File: config.mk
export PLATFORM = ihp-sg13g2
export DESIGN_NAME = sd_fifo_bx_flat
export DESIGN_NICKNAME = d
export VERILOG_FILES = /design/src/rtl/sd_fifo_bx_if.sv /design/src/rtl/sd_fifo_bx.sv /design/src/flat_wrapper.sv
export SDC_FILE = /design/constraint.sdc
export NUM_CORES = 1
export LEC_CHECK = 0
export BUFFER_PORTS_ARGS = -buffer_cell sg13g2_buf_4
export CAP_MARGIN = 20
export CORE_UTILIZATION = 44
export DETAILED_ROUTE_END_ITERATION = 12
export HOLD_SLACK_MARGIN = 0.03
export SLEW_MARGIN = 20
export SYNTH_ARGS = -nofsm -noshare
export SYNTH_HDL_FRONTEND = slang
export SYNTH_SLANG_ARGS = --single-unit
File: constraint.sdc
create_clock -name clk -period 2 [get_ports clk]
set_input_delay 0.3 -clock clk [delete_from_list [all_inputs] [get_ports clk]]
set_output_delay 0.3 -clock clk [all_outputs]
set_load 0.01 [all_outputs]
File: src/rtl/sd_fifo_bx_if.sv
// sd_fifo_bx_if: producer/consumer handshake bundle for sd_fifo_bx.
// Valid/ready rule for both sides: a beat moves on a rising clk edge
// exactly when srdy and drdy are both high. srdy and its data are held
// until that edge. drdy never depends on srdy within the same cycle.
// commit/abort are sampled on every edge, whether or not a beat moves.
interface sd_fifo_bx_if #(
  parameter int width = 8,
  parameter int depth = 16
);
  localparam int asz = $clog2(depth);

  logic             c_srdy;
  logic             c_drdy;
  logic             c_commit;
  logic             c_abort;
  logic [width-1:0] c_data;
  logic             p_srdy;
  logic             p_drdy;
  logic             p_commit;
  logic             p_abort;
  logic [width-1:0] p_data;
  logic [asz:0]     c_usage;
  logic [asz:0]     p_usage;
  logic             c_afull;

  // FIFO side
  modport slave (
    input  c_srdy, c_commit, c_abort, c_data,
    input  p_drdy, p_commit, p_abort,
    output c_drdy, p_srdy, p_data, c_usage, p_usage, c_afull
  );

  // producer/consumer side
  modport master (
    output c_srdy, c_commit, c_abort, c_data,
    output p_drdy, p_commit, p_abort,
    input  c_drdy, p_srdy, p_data, c_usage, p_usage, c_afull
  );
endinterface

File: src/rtl/sd_fifo_bx.sv
// sd_fifo_bx: transactional srdy/drdy FIFO. The write side can commit or
// drop a packet in progress; the read side can commit or rewind and replay.
// Four wrap-bit pointers: wr_ptr (next write), cwr_ptr (end of committed
// data), rd_ptr (next read), crd_ptr (start of unreleased data).
// Valid/ready rule: a beat moves on a rising clk edge exactly when srdy and
// drdy are both high; c_drdy and p_srdy are pure functions of registered
// pointers, so neither depends on the other side's handshake that cycle.
module sd_fifo_bx #(
  parameter int width     = 8,
  parameter int depth     = 16,
  parameter int commit_wr = 1,
  parameter int commit_rd = 1,
  parameter int afull_thr = depth - 2,
  parameter int asz       = $clog2(depth)
) (
  input logic           clk,
  input logic           reset,
  sd_fifo_bx_if.slave   io
);

  localparam logic [asz:0] depth_p = (asz+1)'(depth);
  localparam logic [asz:0] afull_p = (asz+1)'(afull_thr);

  logic [width-1:0] mem [depth];

  logic [asz:0] wr_ptr, cwr_ptr, rd_ptr, crd_ptr;
  logic [asz:0] wr_ptr_nxt, cwr_ptr_nxt, rd_ptr_nxt, crd_ptr_nxt;
  logic [asz:0] c_usage_w, p_usage_w;
  logic         c_drdy_w, p_srdy_w;
  logic         wr_en, rd_en;

  // Space is only returned by a read commit, so fullness is measured
  // against crd_ptr; readability is measured against committed writes.
  assign c_usage_w = wr_ptr - crd_ptr;
  assign p_usage_w = cwr_ptr - rd_ptr;
  assign c_drdy_w  = (c_usage_w != depth_p);
  assign p_srdy_w  = (cwr_ptr != rd_ptr);
  assign wr_en     = io.c_srdy & c_drdy_w;
  assign rd_en     = p_srdy_w & io.p_drdy;

  assign io.c_drdy  = c_drdy_w;
  assign io.p_srdy  = p_srdy_w;
  assign io.c_usage = c_usage_w;
  assign io.p_usage = p_usage_w;
  assign io.c_afull = (c_usage_w >= afull_p);
  assign io.p_data  = mem[rd_ptr[asz-1:0]];

  // Write side next pointers: abort beats commit; non-transactional mode
  // keeps the committed pointer locked to the write pointer.
  always_comb begin
    wr_ptr_nxt  = wr_ptr + {{asz{1'b0}}, wr_en};
    cwr_ptr_nxt = cwr_ptr;
    if (commit_wr == 0) begin
      cwr_ptr_nxt = wr_ptr_nxt;
    end else if (io.c_abort) begin
      wr_ptr_nxt = cwr_ptr;
    end else if (io.c_commit) begin
      cwr_ptr_nxt = wr_ptr_nxt;
    end
  end

  // Read side next pointers: abort rewinds to the last read commit and
  // beats commit; non-transactional mode releases every delivered beat.
  always_comb begin
    rd_ptr_nxt  = rd_ptr + {{asz{1'b0}}, rd_en};
    crd_ptr_nxt = crd_ptr;
    if (commit_rd == 0) begin
      crd_ptr_nxt = rd_ptr_nxt;
    end else if (io.p_abort) begin
      rd_ptr_nxt = crd_ptr;
    end else if (io.p_commit) begin
      crd_ptr_nxt = rd_ptr_nxt;
    end
  end

  // Pointer registers; reset empties the FIFO and loses all contents.
  always_ff @(posedge clk or posedge reset) begin
    if (reset) begin
      wr_ptr  <= '0;
      cwr_ptr <= '0;
      rd_ptr  <= '0;
      crd_ptr <= '0;
    end else begin
      wr_ptr  <= wr_ptr_nxt;
      cwr_ptr <= cwr_ptr_nxt;
      rd_ptr  <= rd_ptr_nxt;
      crd_ptr <= crd_ptr_nxt;
    end
  end

  // Storage write; a beat dropped by abort lands above cwr_ptr and is
  // simply overwritten later.
  always_ff @(posedge clk) begin
    if (wr_en) begin
      mem[wr_ptr[asz-1:0]] <= io.c_data;
    end
  end

endmodule

File: src/flat_wrapper.sv
// flat-port wrapper written by rule: the top's interface ports become plain ports
module sd_fifo_bx_flat 
#(
  parameter int width     = 8,
  parameter int depth     = 16,
  parameter int commit_wr = 1,
  parameter int commit_rd = 1,
  parameter int afull_thr = depth - 2,
  parameter int asz       = $clog2(depth)
)
  (clk, reset, io_c_srdy, io_c_commit, io_c_abort, io_c_data, io_p_drdy, io_p_commit, io_p_abort, io_c_drdy, io_p_srdy, io_p_data, io_c_usage, io_p_usage, io_c_afull);
  sd_fifo_bx_if #(.width(width), .depth(depth)) io_i ();
  input logic clk;
  input logic reset;
  input wire logic [$bits(io_i.c_srdy)-1:0] io_c_srdy;
  input wire logic [$bits(io_i.c_commit)-1:0] io_c_commit;
  input wire logic [$bits(io_i.c_abort)-1:0] io_c_abort;
  input wire logic [$bits(io_i.c_data)-1:0] io_c_data;
  input wire logic [$bits(io_i.p_drdy)-1:0] io_p_drdy;
  input wire logic [$bits(io_i.p_commit)-1:0] io_p_commit;
  input wire logic [$bits(io_i.p_abort)-1:0] io_p_abort;
  output wire logic [$bits(io_i.c_drdy)-1:0] io_c_drdy;
  output wire logic [$bits(io_i.p_srdy)-1:0] io_p_srdy;
  output wire logic [$bits(io_i.p_data)-1:0] io_p_data;
  output wire logic [$bits(io_i.c_usage)-1:0] io_c_usage;
  output wire logic [$bits(io_i.p_usage)-1:0] io_p_usage;
  output wire logic [$bits(io_i.c_afull)-1:0] io_c_afull;
  assign io_i.c_srdy = io_c_srdy;
  assign io_i.c_commit = io_c_commit;
  assign io_i.c_abort = io_c_abort;
  assign io_i.c_data = io_c_data;
  assign io_i.p_drdy = io_p_drdy;
  assign io_i.p_commit = io_p_commit;
  assign io_i.p_abort = io_p_abort;
  assign io_c_drdy = io_i.c_drdy;
  assign io_p_srdy = io_i.p_srdy;
  assign io_p_data = io_i.p_data;
  assign io_c_usage = io_i.c_usage;
  assign io_p_usage = io_i.p_usage;
  assign io_c_afull = io_i.c_afull;
  sd_fifo_bx #(.width(width), .depth(depth), .commit_wr(commit_wr), .commit_rd(commit_rd), .afull_thr(afull_thr), .asz(asz)) u_core (.clk(clk), .reset(reset), .io(io_i));
endmodule
# Word level (Yosys, flattened, before mapping)
# Memories as Yosys holds them, arrays and structs flattened.
# Index checks and enable logic that the tools add are counted.
dict set report word_totals {
  register_bits 20
  ramBits 128
  in_bits 16
  output_inout_bits 21
  n_memories 1
}
dict set report classes {
  add_sub_neg 4
  magnitude_cmp 1
  eq_ne 2
  n_mux 4
  n_bitwise 4
  n_reduce_logical 2
}
# name depth width read_ports rd_clocked_by_memory_dff wr line_no
set mem_list {}
lappend mem_list {u_core.mem 16 8 1 0 1 sd_fifo_bx.sv:24} ;# logic [width-1:0] mem [depth];
# operator n
set op_table {}
lappend op_table {{adder 5 x 1 -> 5 bit} 2}
lappend op_table {{two-way mux 5 bit} 2}
lappend op_table {{subtractor 5 bit} 2}
lappend op_table {{greater-or-equal comparator 5 x 4 -> 1 bit, second input constant} 1}
lappend op_table {{!= test 5 bit} 1}
lappend op_table {{!= test 5 bit, second input constant} 1}
lappend op_table {{AND reduction 2 bit} 2}
lappend op_table {{AND 1 bit} 2}
lappend op_table {{two-way mux 1 bit} 2}
lappend op_table {{NOT 1 bit} 2}

# Depth between registers and ports, before layout
# Gate-level depths: netlist (run 1).
dict set report logic_depth {
  depth_word 5
  depth_mapped 10
}

# Worst setup path before layout (run 1)
# OpenSTA, ideal clock, no wires.
dict set report synth_timing {
  path_kind {register -> output}
  startpoint {register u_core.rd_ptr[2]}
  endpoint {output io_p_data[0]}
  arrival_ns 1.328
  slack_ns 0.372
  path_stages_with_launch 5
  path_cell_list {dfrbpq_1 > buf_1 > buf_1 > mux4_1 > mux4_1}
}
dict set report synth_between {
  elab_chain_len 1
}
# item line_no
set synth_lines {}
lappend synth_lines {{start, declared} sd_fifo_bx.sv:26} ;# logic [asz:0] wr_ptr, cwr_ptr, rd_ptr, crd_ptr;
lappend synth_lines {{start signal, assigned} sd_fifo_bx.sv:86} ;# rd_ptr <= rd_ptr_nxt;
lappend synth_lines {{memory (16 x 8 bit)} n/a}
lappend synth_lines {{end, declared} flat_wrapper.sv:24} ;# output wire logic [$bits(io_i.p_data)-1:0] io_p_data;
# No other way between the ends.

# Final worst setup path (run 1)
dict set report layout_timing {
  startpoint {register u_core.rd_ptr[2]}
  endpoint {output io_p_data[2]}
}
# The elaborated chain is that of the path after synthesis.

==> results.md, run 1 <==
- Status: complete, but fails checks
- Failing checks: max-fanout violations
- Fin area: 16240 um^2
- Share of cells above drive strength 1: 15.05%
- CTS tree: done
- PortBufs: 36
- Min cycle time layout: 1.867 ns
- Yosys Warn Count: 1
- Top-count cell post-synth: dfrbpq_1
- Flop and latch count out of synthesis: 148
- Power Total: 14030 uW
- Max-fanout violation count: 1
- Root Buffer: buf_8
- Hold path depth: 2
- Via count: 4610
- First-pass GRT wire length: 36590 um
- Worst r2r src: u_core.crd_ptr[1]
- Slew headroom: 67.95%
- VDD IR max: 12.74 mV
- DR WL/cell: 30.74 um
- H-Tree Depth: 5
- Initial Util: 45.23%
- Total wire length: 23480 um
- Top FF cell, synth: dfrbpq_1
- Final setup viols: 0
- Netlist cell types: 37
- DP Cell Count: 700
- Die Y: 209.3 um
- Max Transition Viols Final: 0
- Avg Cell Area, Syn: 25.32 um^2
- Worst r2r path cells: 6
- Final ANT Viol Nets: 0
- Number of global-route vias before repair: 5108
- Non-filler cells in the finished layout: 764
- Worst EP arrival: 1.57 ns
- Rows: 45
- Reg2Reg Setup Slack: 0.20 ns
- Commonest cells in the netlist: dfrbpq_1 (148), mux2_1 (132), mux4_1 (40)
- Area Overhead vs Synth: 21.44%
- Largest net degree at the start of global routing: 17
- Clock Latency Late Sink: 0.37 ns
- Leakage: 0.9559 uW
- Die X: 209.3 um
- Hold WC Path Type: in2reg
- Setup WS pre-CTS: 0.08674 ns
- TAP cells: 0
- Cell Area, Synth: 13370 um^2
- CP Capture Type: primary output
- Synth top area share: 54.23%
- Grt total ovfl: 0
- Cts bufs inserted: 49
- HPWL after DPL: 16740 um
- Antenna diode count: 0
- Max Clk Rate: 535.6 MHz
- Power Dens Cells: 864.2 nW/um^2
- Setup crit end: io_p_data[2]
- Final Hold Vio Count: 0
- Register area share after synthesis: 54.23%
- DR pass1 iterations: 4
- Vias per inst: 6.034
- Top cells by area, synth: dfrbpq_1 (54%), mux2_1 (18%), mux4_1 (11%), xnor2_1 (1.8%), a21oi_1 (1.2%)
- Reg2reg end: u_core.mem[10][4]
- Initial DRC Count: 223
- Dpl cell area: 14630 um^2
- Final Worst Setup Slack: 0.1330 ns
- I/O Pins: 37
- Startpoint types: flip-flop
- Initial antenna violation count: 0
- Setup crit start: u_core.rd_ptr[2]
- Layout Skew: 0.005415 ns
- GR Util All Layers: 7.366%
- DRC: 0
- Setup Crit Path Kind: reg2out
- Max Cap Violations: 0
- Clk buf depth: 3
- Largest area contributor in the netlist: dfrbpq_1
- Worst path required time: 1.70 ns
- Die footprint: 43810 um^2
- Clock-pin transition on the worst setup and hold timing paths: 0.03 ns
- Final period util: 93.35%
- Nets: 770
- CORE AREA: 29560 um^2
- Post-Syn Instances: 528
- Final GP Congestion: 0.4732
- CTS sink count: 148
- Critical path peak fanout: 8
- Worst-Margin Slew: 0.8035 ns
-- final cells by class --
class,count,area (um^2)
Timing Repair Buffer,98,1012
Sequential cell,148,7250
Tie cell,128,929.0
Clock inverter,12,65.32
Multi-Input combinational cell,322,5432
Clock buffer,49,1504
Fill cell,1511,13320
Inverter,7,41.73
-- registers in the layout, summed over array words and instances (netlist names) --
| register | flops |
|---|---|
| u_core.cwr_ptr | 5 |
| u_core.crd_ptr | 5 |
| u_core.rd_ptr | 5 |
| u_core.wr_ptr | 5 |
| u_core.mem | 128 |
-- metrics by stage --
step | setup TNS [ns] | hold slack (ns) | util [%]
floorplan | 0 | 0.2933 | -
global placement | 0 | 0.3080 | 49.50
detailed placement | 0 | 0.3095 | 49.50
CTS | 0 | 0.09400 | 54.88
global route | -0.003919 | 0.08772 | 54.93
finish | 0 | 0.1219 | 54.93
-- power by group --
group / switching [uW] / internal, uW
Combinational: 1610 / 2490
Clock: 1050 / 2390
Sequential: 571 / 5920
-- metal layers --
metal / GRT usage [%] / wire length, um / vias up
Metal1: - / - / 2395
Metal2: 18.49 / 12780 / 2152
Metal3: 11.70 / 10310 / 63
Metal4: 0 / 389 / 0
Metal5: 0 / 0 / -
-- critical path, cell delays in order (launching register included) --
cell	delay, ns
dfrbpq_1	0.30
buf_2	0.26
mux4_1	0.28
mux4_1	0.25
buf_4	0.10
-- cell usage in the layout, fill, tap and decap left out, types with 17 or more instances in the layout --
master    synthesis  layout
tiehi             1     128
mux2_1          132     132
nor2_1           18      18
mux4_1           40      40
a21oi_1          17      17
buf_2            13      18
buf_8             5      33
xnor2_1          17      17
inv_1             5      17
buf_1            13      43
dfrbpq_1        148     148
buf_4            10      37
nand2_1          20      20
-- cell families (layout without fill, tap and decap cells) --
group / count (synthesis) / after routing / share of synthesized area (%)
xor gates and xnor gates: 26 / 26 / 2.823
and+or+nand+nor: 90 / 90 / 6.148
AOI/OAI and AO/OA: 34 / 34 / 2.348
buffers and inverters: 57 / 166 / 5.076
muxes: 172 / 172 / 29.32
other: 1 / 128 / 0.05429
DFF: 148 / 148 / 54.23
-- how the worst min path moves through the flow --
stage                       from                end  slack [ns]
2_1_floorplan  u_core.cwr_ptr[0]  u_core.cwr_ptr[0]        0.29
3_3_place_gp   u_core.mem[12][7]  u_core.mem[12][7]        0.31
3_5_place_dp    u_core.mem[8][1]   u_core.mem[8][1]        0.31
6_report            io_c_data[3]   u_core.mem[0][3]        0.12
5_1_grt             io_c_data[3]   u_core.mem[0][3]        0.09
4_1_cts             io_c_data[5]  u_core.mem[13][5]        0.09
-- repair_timing --
action                                  CTS  global route
pin swaps                                 1             1
setup buffers                             2             1
gates resized for setup                   0             4
endpoints found under the setup margin    1             4
hold buffers                              0             0
(Power assumes the default switching activity.)
==> run 2: changes to the inputs <==
==> constraint.sdc (replaced) <==
create_clock -name clk -period 2.18 [get_ports clk]
set_input_delay 0.327 -clock clk [delete_from_list [all_inputs] [get_ports clk]]
set_output_delay 0.327 -clock clk [all_outputs]
set_load 0.01 [all_outputs]
==> run 2 against run 1 <==
Effect of this change: first-iteration DRC count decreased by 3.1%; the run still ends with max-fanout violations unresolved; sequential share of layout area up 0.22 points; worst hold slack better by 0.030 ns; final cell count shrank 1.0%; die area stayed put; critical endpoint is now u_core.cwr_ptr[4]; sequential power fell by 8.2%.
==> results.md, run 2 (synthesis gave the netlist of run 1 again) <==
- Switching share of power: 23.00%
- Grt Metal4 use: 0.1505%
- CP cell instances: nor2b_2 -> o21ai_1 -> buf_1 -> or4_1 -> and4_1 -> o21ai_1 -> buf_1 -> xnor2_1 -> mux2_1
- Max-fanout violation count: 1
- Clock Latency Late Sink: 0.37 ns
- Clk buf depth: 3
- Worst path max stage delay: 0.28 ns
- Power Dens Cells: 794.5 nW/um^2
- Layout Skew: 0.005391 ns
- Status: complete, but fails checks
- Metal3 usage: 11.79%
- Reg2reg end: u_core.cwr_ptr[4]
- Root Buffer: buf_8
- Vias per inst: 6.097
- Fin area: 16160 um^2
- VDD IR max: 10.65 mV
- Max Transition Viols Final: 0
- Reg2Reg Setup Slack: 0.20 ns
- Gate power share: 29.0%
- GR Util Metal2: 17.86%
- PortBufs: 36
- Initial DRC Count: 216
- Min cycle time layout: 1.984 ns
- Dpl cell area: 14570 um^2
- Hold Path End: u_core.mem[13][4]
- HPWL after DPL: 16870 um
- Final Util: 54.66%
- Non-filler cells in the finished layout: 756
- Max Clk Rate: 504.0 MHz
- Rows: 45
- Hold WC Path Type: in2reg
- Number of global-route vias before repair: 4998
- Grt total ovfl: 0
- Setup bufs post-CTS: 0
- DRC: 0
- Total wire length: 23310 um
- Commonest non-fill, non-tap cell in the layout: dfrbpq_1
- Final Hold Vio Count: 0
- Initial antenna violation count: 0
- Clk pwr share: 24.6%
- Worst r2r path cells: 9
- Cts bufs inserted: 49
- Startpoint types: flip-flop
- Final period util: 91.02%
- CTS sink count: 148
- Largest net degree at the start of global routing: 17
- Slowest CP cell: buf_1
- Leakage: 0.9677 uW
- TAP cells: 0
- Die Y: 209.3 um
- Nets: 762
- Share of cells above drive strength 1: 13.62%
- CORE AREA: 29560 um^2
- Setup Crit Path Kind: reg2reg
- Final ANT Viol Nets: 0
- DR pass1 iterations: 7
- Worst path required time: 2.43 ns
- Final GP Congestion: 0.4737
- Max Cap Violations: 0
- Sequential Power Share: 46.4%
- Final TNS setup: 0 ns
- Antenna diode count: 0
- Net Switching: 2952 uW
- I/O Pins: 37
- Worst-Margin Slew: 0.7878 ns
- First-pass GRT wire length: 36180 um
- GR Util All Layers: 7.285%
- Failing checks: max-fanout violations
- CTS tree: done
- HP Start: io_c_data[4]
- Initial Util: 45.23%
- Final Worst Setup Slack: 0.1958 ns
- Top Usage Layer GRT: Metal2
- Final setup viols: 0
- CP Capture Type: flip-flop
- CTS resizes: 0
- Worst r2r src: u_core.wr_ptr[2]
- Critical path peak fanout: 7
- Commonest non-fill, non-tap cells in the layout: dfrbpq_1 (148), mux2_1 (132), tiehi (128), buf_1 (47), mux4_1 (40)
- Via count: 4609
- Internal power: 9883 uW
- RSZ-0062 raised after global routing: no
- Hold_buf cts: 0
- Area Overhead vs Synth: 20.85%
- Hold path depth: 2
- Clock-pin transition on the worst setup and hold timing paths: 0.03 ns
- Setup WS pre-CTS: 0.1957 ns
- DP Cell Count: 694
- Die footprint: 43810 um^2
- Worst EP arrival: 2.24 ns
- DR WL/cell: 30.83 um
- Die X: 209.3 um
- Slew headroom: 68.58%
- Largest register FFs: 128
- H-Tree Depth: 5
==> run 2: cell count changes in the layout (fill, tap and decap cells not counted) <==
cell | before | now
buf_1 | 43 | 47
buf_2 | 18 | 6
==> run 2: layer usage <==
layer	vias to the layer above	routed length [um]	share of wire [%]
Metal1	2379	-	-
Metal2	2171	12450	53
Metal3	59	10520	45
Metal4	0	339	1.5
Metal5	-	0	0
==> run 2: how the worst max path moves through the flow <==
stage / start / to / slack (ns) / depth (start not counted)
after floorplan: u_core.rd_ptr[2] / io_p_data[0] / 0.52 / 4
after global placement: u_core.wr_ptr[2] / u_core.mem[7][1] / 0.23 / 8
after detailed placement: u_core.wr_ptr[2] / u_core.mem[7][1] / 0.20 / 8
after CTS: u_core.wr_ptr[2] / io_c_drdy / 0.11 / 7
after global routing: u_core.wr_ptr[2] / u_core.cwr_ptr[4] / 0.08 / 9
final: u_core.wr_ptr[2] / u_core.cwr_ptr[4] / 0.20 / 9
==> run 2: area by class of cell <==
type	count	area (um^2)
tie	128	929.0
timing repair buffer	90	932.6
clock buffer	49	1504
sequential	148	7250
clock inverter	12	65.32
fill	1490	13400
inverter	7	41.73
multi-input combinational	322	5432
==> run 2: worst max-delay path, delay by kind of cell, from the launching register on <==
| kind | cells | cell delay [ns] |
|---|---|---|
| muxes | 1 | 0.13 |
| and+or+nand+nor | 3 | 0.51 |
| DFF | 1 | 0.25 |
| AOI/OAI and AO/OA | 2 | 0.37 |
| xor gates and xnor gates | 1 | 0.17 |
| buffers and inverters | 2 | 0.42 |
==> run 2: power by group through the flow <==
stage	Clock [uW]	Combinational (uW)	Sequential, uW
final	3150	3720	5960
after global routing	3320	4020	6070
after CTS	3180	3760	5970
after detailed placement	0	3720	6000
after global placement	0	3670	5950
after floorplan	0	2750	5750
==> run 2: metrics by stage <==
stage / hold slack, ns / total power (uW)
finish: 0.1522 / 12840
global route: 0.1141 / 13410
CTS: 0.1364 / 12910
detailed placement: 0.3094 / 9724
global placement: 0.3082 / 9625
floorplan: 0.2933 / 8498
==> run 3: changes to the inputs <==
--- a/config.mk
+++ b/config.mk
@@ -10,6 +10,8 @@
 export CORE_UTILIZATION = 44
 export DETAILED_ROUTE_END_ITERATION = 12
 export HOLD_SLACK_MARGIN = 0.03
+export MAX_ROUTING_LAYER = Metal4
+export REMOVE_ABC_BUFFERS = 1
 export SLEW_MARGIN = 20
 export SYNTH_ARGS = -nofsm -noshare
 export SYNTH_HDL_FRONTEND = slang
==> run 3 against run 2 <==
Effect of this change: the run still ends with max-fanout violations unresolved; via count down 1.5%; sequential power about the same; first-iteration DRC count down 2.3%; design area up 0.53%; sequential cell count unchanged; die area unchanged; critical path type unchanged; largest cell class unchanged; total power about the same; register-to-register slack worse by 0.03 ns; clock power about the same; global-route usage up 3.1 points; core utilization up 0.29 points.
==> results.md, run 3 (synthesis gave the netlist of run 1 again) <==
- Power Dens Cells: 790.9 nW/um^2
- Largest net degree at the start of global routing: 17
- Hold_buf cts: 0
- Rows: 45
- Final period util: 92.52%
- Clock-pin transition on the worst setup and hold timing paths: 0.03 ns
- Final setup viols: 0
- Setup WS pre-CTS: 0.08962 ns
- Critical path peak fanout: 8
- Antenna diode count: 0
- CTS tree: done
- CTS sink count: 148
- Layout fillers: 1506
- Slew headroom: 67.89%
- TAP cells: 0
- Worst hold slack: 0.1536 ns
- Setup crit start: u_core.wr_ptr[0]
- DP Cell Count: 696
- Cts bufs inserted: 49
- GR Util All Layers: 10.41%
- Nets: 768
- DR WL/cell: 31.28 um
- Initial Util: 45.23%
- HPWL after DPL: 17170 um
- Largest register FFs: 128
- Die Y: 209.3 um
- Worst EP arrival: 2.26 ns
- First-pass GRT wire length: 37000 um
- Via count: 4541
- Initial DRC Count: 211
- Grt total ovfl: 0
- Number of global-route vias before repair: 5091
- Vias per inst: 5.959
- Max-fanout violation count: 1
- DRC: 0
- VDD IR max: 7.434 mV
- Final ANT Viol Nets: 0
- Commonest non-fill, non-tap cells in the layout: dfrbpq_1 (148), mux2_1 (132), tiehi (128), buf_1 (53), mux4_1 (40)
- Commonest non-fill, non-tap cell in the layout: dfrbpq_1
- Initial antenna violation count: 0
- Final GP Congestion: 0.5740
- H-Tree Depth: 5
- Setup crit end: u_core.mem[6][7]
- RSZ-0062 raised after global routing: yes
- Setup Crit Path Kind: reg2reg
- Worst-Margin Slew: 0.8052 ns
- Status: complete, but fails checks
- Die footprint: 43810 um^2
- Worst path required time: 2.43 ns
- Max Transition Viols Final: 0
- Clock Latency Late Sink: 0.37 ns
- Reg2reg end: u_core.mem[6][7]
- Final TNS setup: 0 ns
- Final Worst Setup Slack: 0.1631 ns
- CP Capture Type: flip-flop
- Area Overhead vs Synth: 21.48%
- Reg2Reg Setup Slack: 0.16 ns
- Leakage: 0.9565 uW
- Hold path depth: 2
- DR pass1 iterations: 4
- Failing checks: max-fanout violations
- Layout Skew: 0.005884 ns
- Worst r2r src: u_core.wr_ptr[0]
- Non-filler cells in the finished layout: 762
- Max Clk Rate: 495.8 MHz
- CORE AREA: 29560 um^2
- Clk buf depth: 3
- Die X: 209.3 um
- Startpoint types: flip-flop
- PortBufs: 36
- Worst r2r path cells: 8
- Root Buffer: buf_8
- Max Cap Violations: 0
- Min cycle time layout: 2.017 ns
- Share of cells above drive strength 1: 13.65%
- Final Hold Vio Count: 0
- Hold WC Path Type: in2reg
- Total wire length: 23840 um
- I/O Pins: 37
run 3: cell count changes in the layout (fill, tap and decap cells not counted):
cell / before / now
buf_8: 33 / 35
buf_2: 6 / 2
and2_1: 3 / 2
and2_2: 0 / 1
buf_4: 37 / 39
buf_1: 47 / 53
run 3: through the flow:
| stage | area (um^2) | power [uW] | utilization, % |
|---|---|---|---|
| after global placement | 14630 | 9620 | 49.48 |
| after global routing | 16240 | 13440 | 54.95 |
| final | 16240 | 12840 | 54.95 |
| after CTS | 16200 | 12910 | 54.79 |
| after floorplan | 13650 | 8431 | - |
| after detailed placement | 14630 | 9715 | 49.48 |
run 3: how the worst min path moves through the flow:
stage / from / end / slack, ns
after floorplan: u_core.cwr_ptr[0] / u_core.cwr_ptr[0] / 0.29
after global placement: u_core.mem[13][6] / u_core.mem[13][6] / 0.31
after detailed placement: u_core.mem[6][1] / u_core.mem[6][1] / 0.31
after CTS: io_c_data[0] / u_core.mem[15][0] / 0.13
after global routing: io_c_data[7] / u_core.mem[10][7] / 0.12
final: io_c_data[0] / u_core.mem[15][0] / 0.15
run 3: cell type report:
| type | instances | area (um^2) | area share, % |
|---|---|---|---|
| tie | 128 | 929.0 | 5.720 |
| clock inverter | 12 | 65.32 | 0.4022 |
| clock buffer | 49 | 1504 | 9.262 |
| sequential | 148 | 7250 | 44.64 |
| timing repair buffer | 96 | 1016 | 6.256 |
| multi-input combinational | 322 | 5434 | 33.46 |
| inverter | 7 | 41.73 | 0.2570 |
run 3: power breakdown:
| group | internal [uW] | switching (uW) |
|---|---|---|
| logic | 2290 | 1420 |
| registers | 5430 | 555 |
| clock network | 2190 | 963 |
| total | 9910 | 2930 |
run 3: repair_timing:
action                                  CTS  global route
gates resized for setup                   0             1
setup buffers                             0             5
endpoints found under the setup margin    0            42
run 3: per-layer routing:
metal | share of wire, % | routed length, um | global-route usage (%)
Metal2 | 53 | 12600 | 18.52
Metal3 | 45 | 10840 | 12.17
Metal5 | 0 | 0 | -
Metal4 | 1.7 | 400 | 0
run 3: worst max-delay path, stage by stage, from the launching register on:
cell and delay (ns):
dfrbpq_1 0.24, nand2b_2 0.17, nor3_2 0.14, buf_1 0.17
or3_2 0.14, a21oi_1 0.09, nor3_1 0.17, nand2b_1 0.52
mux2_1 0.24
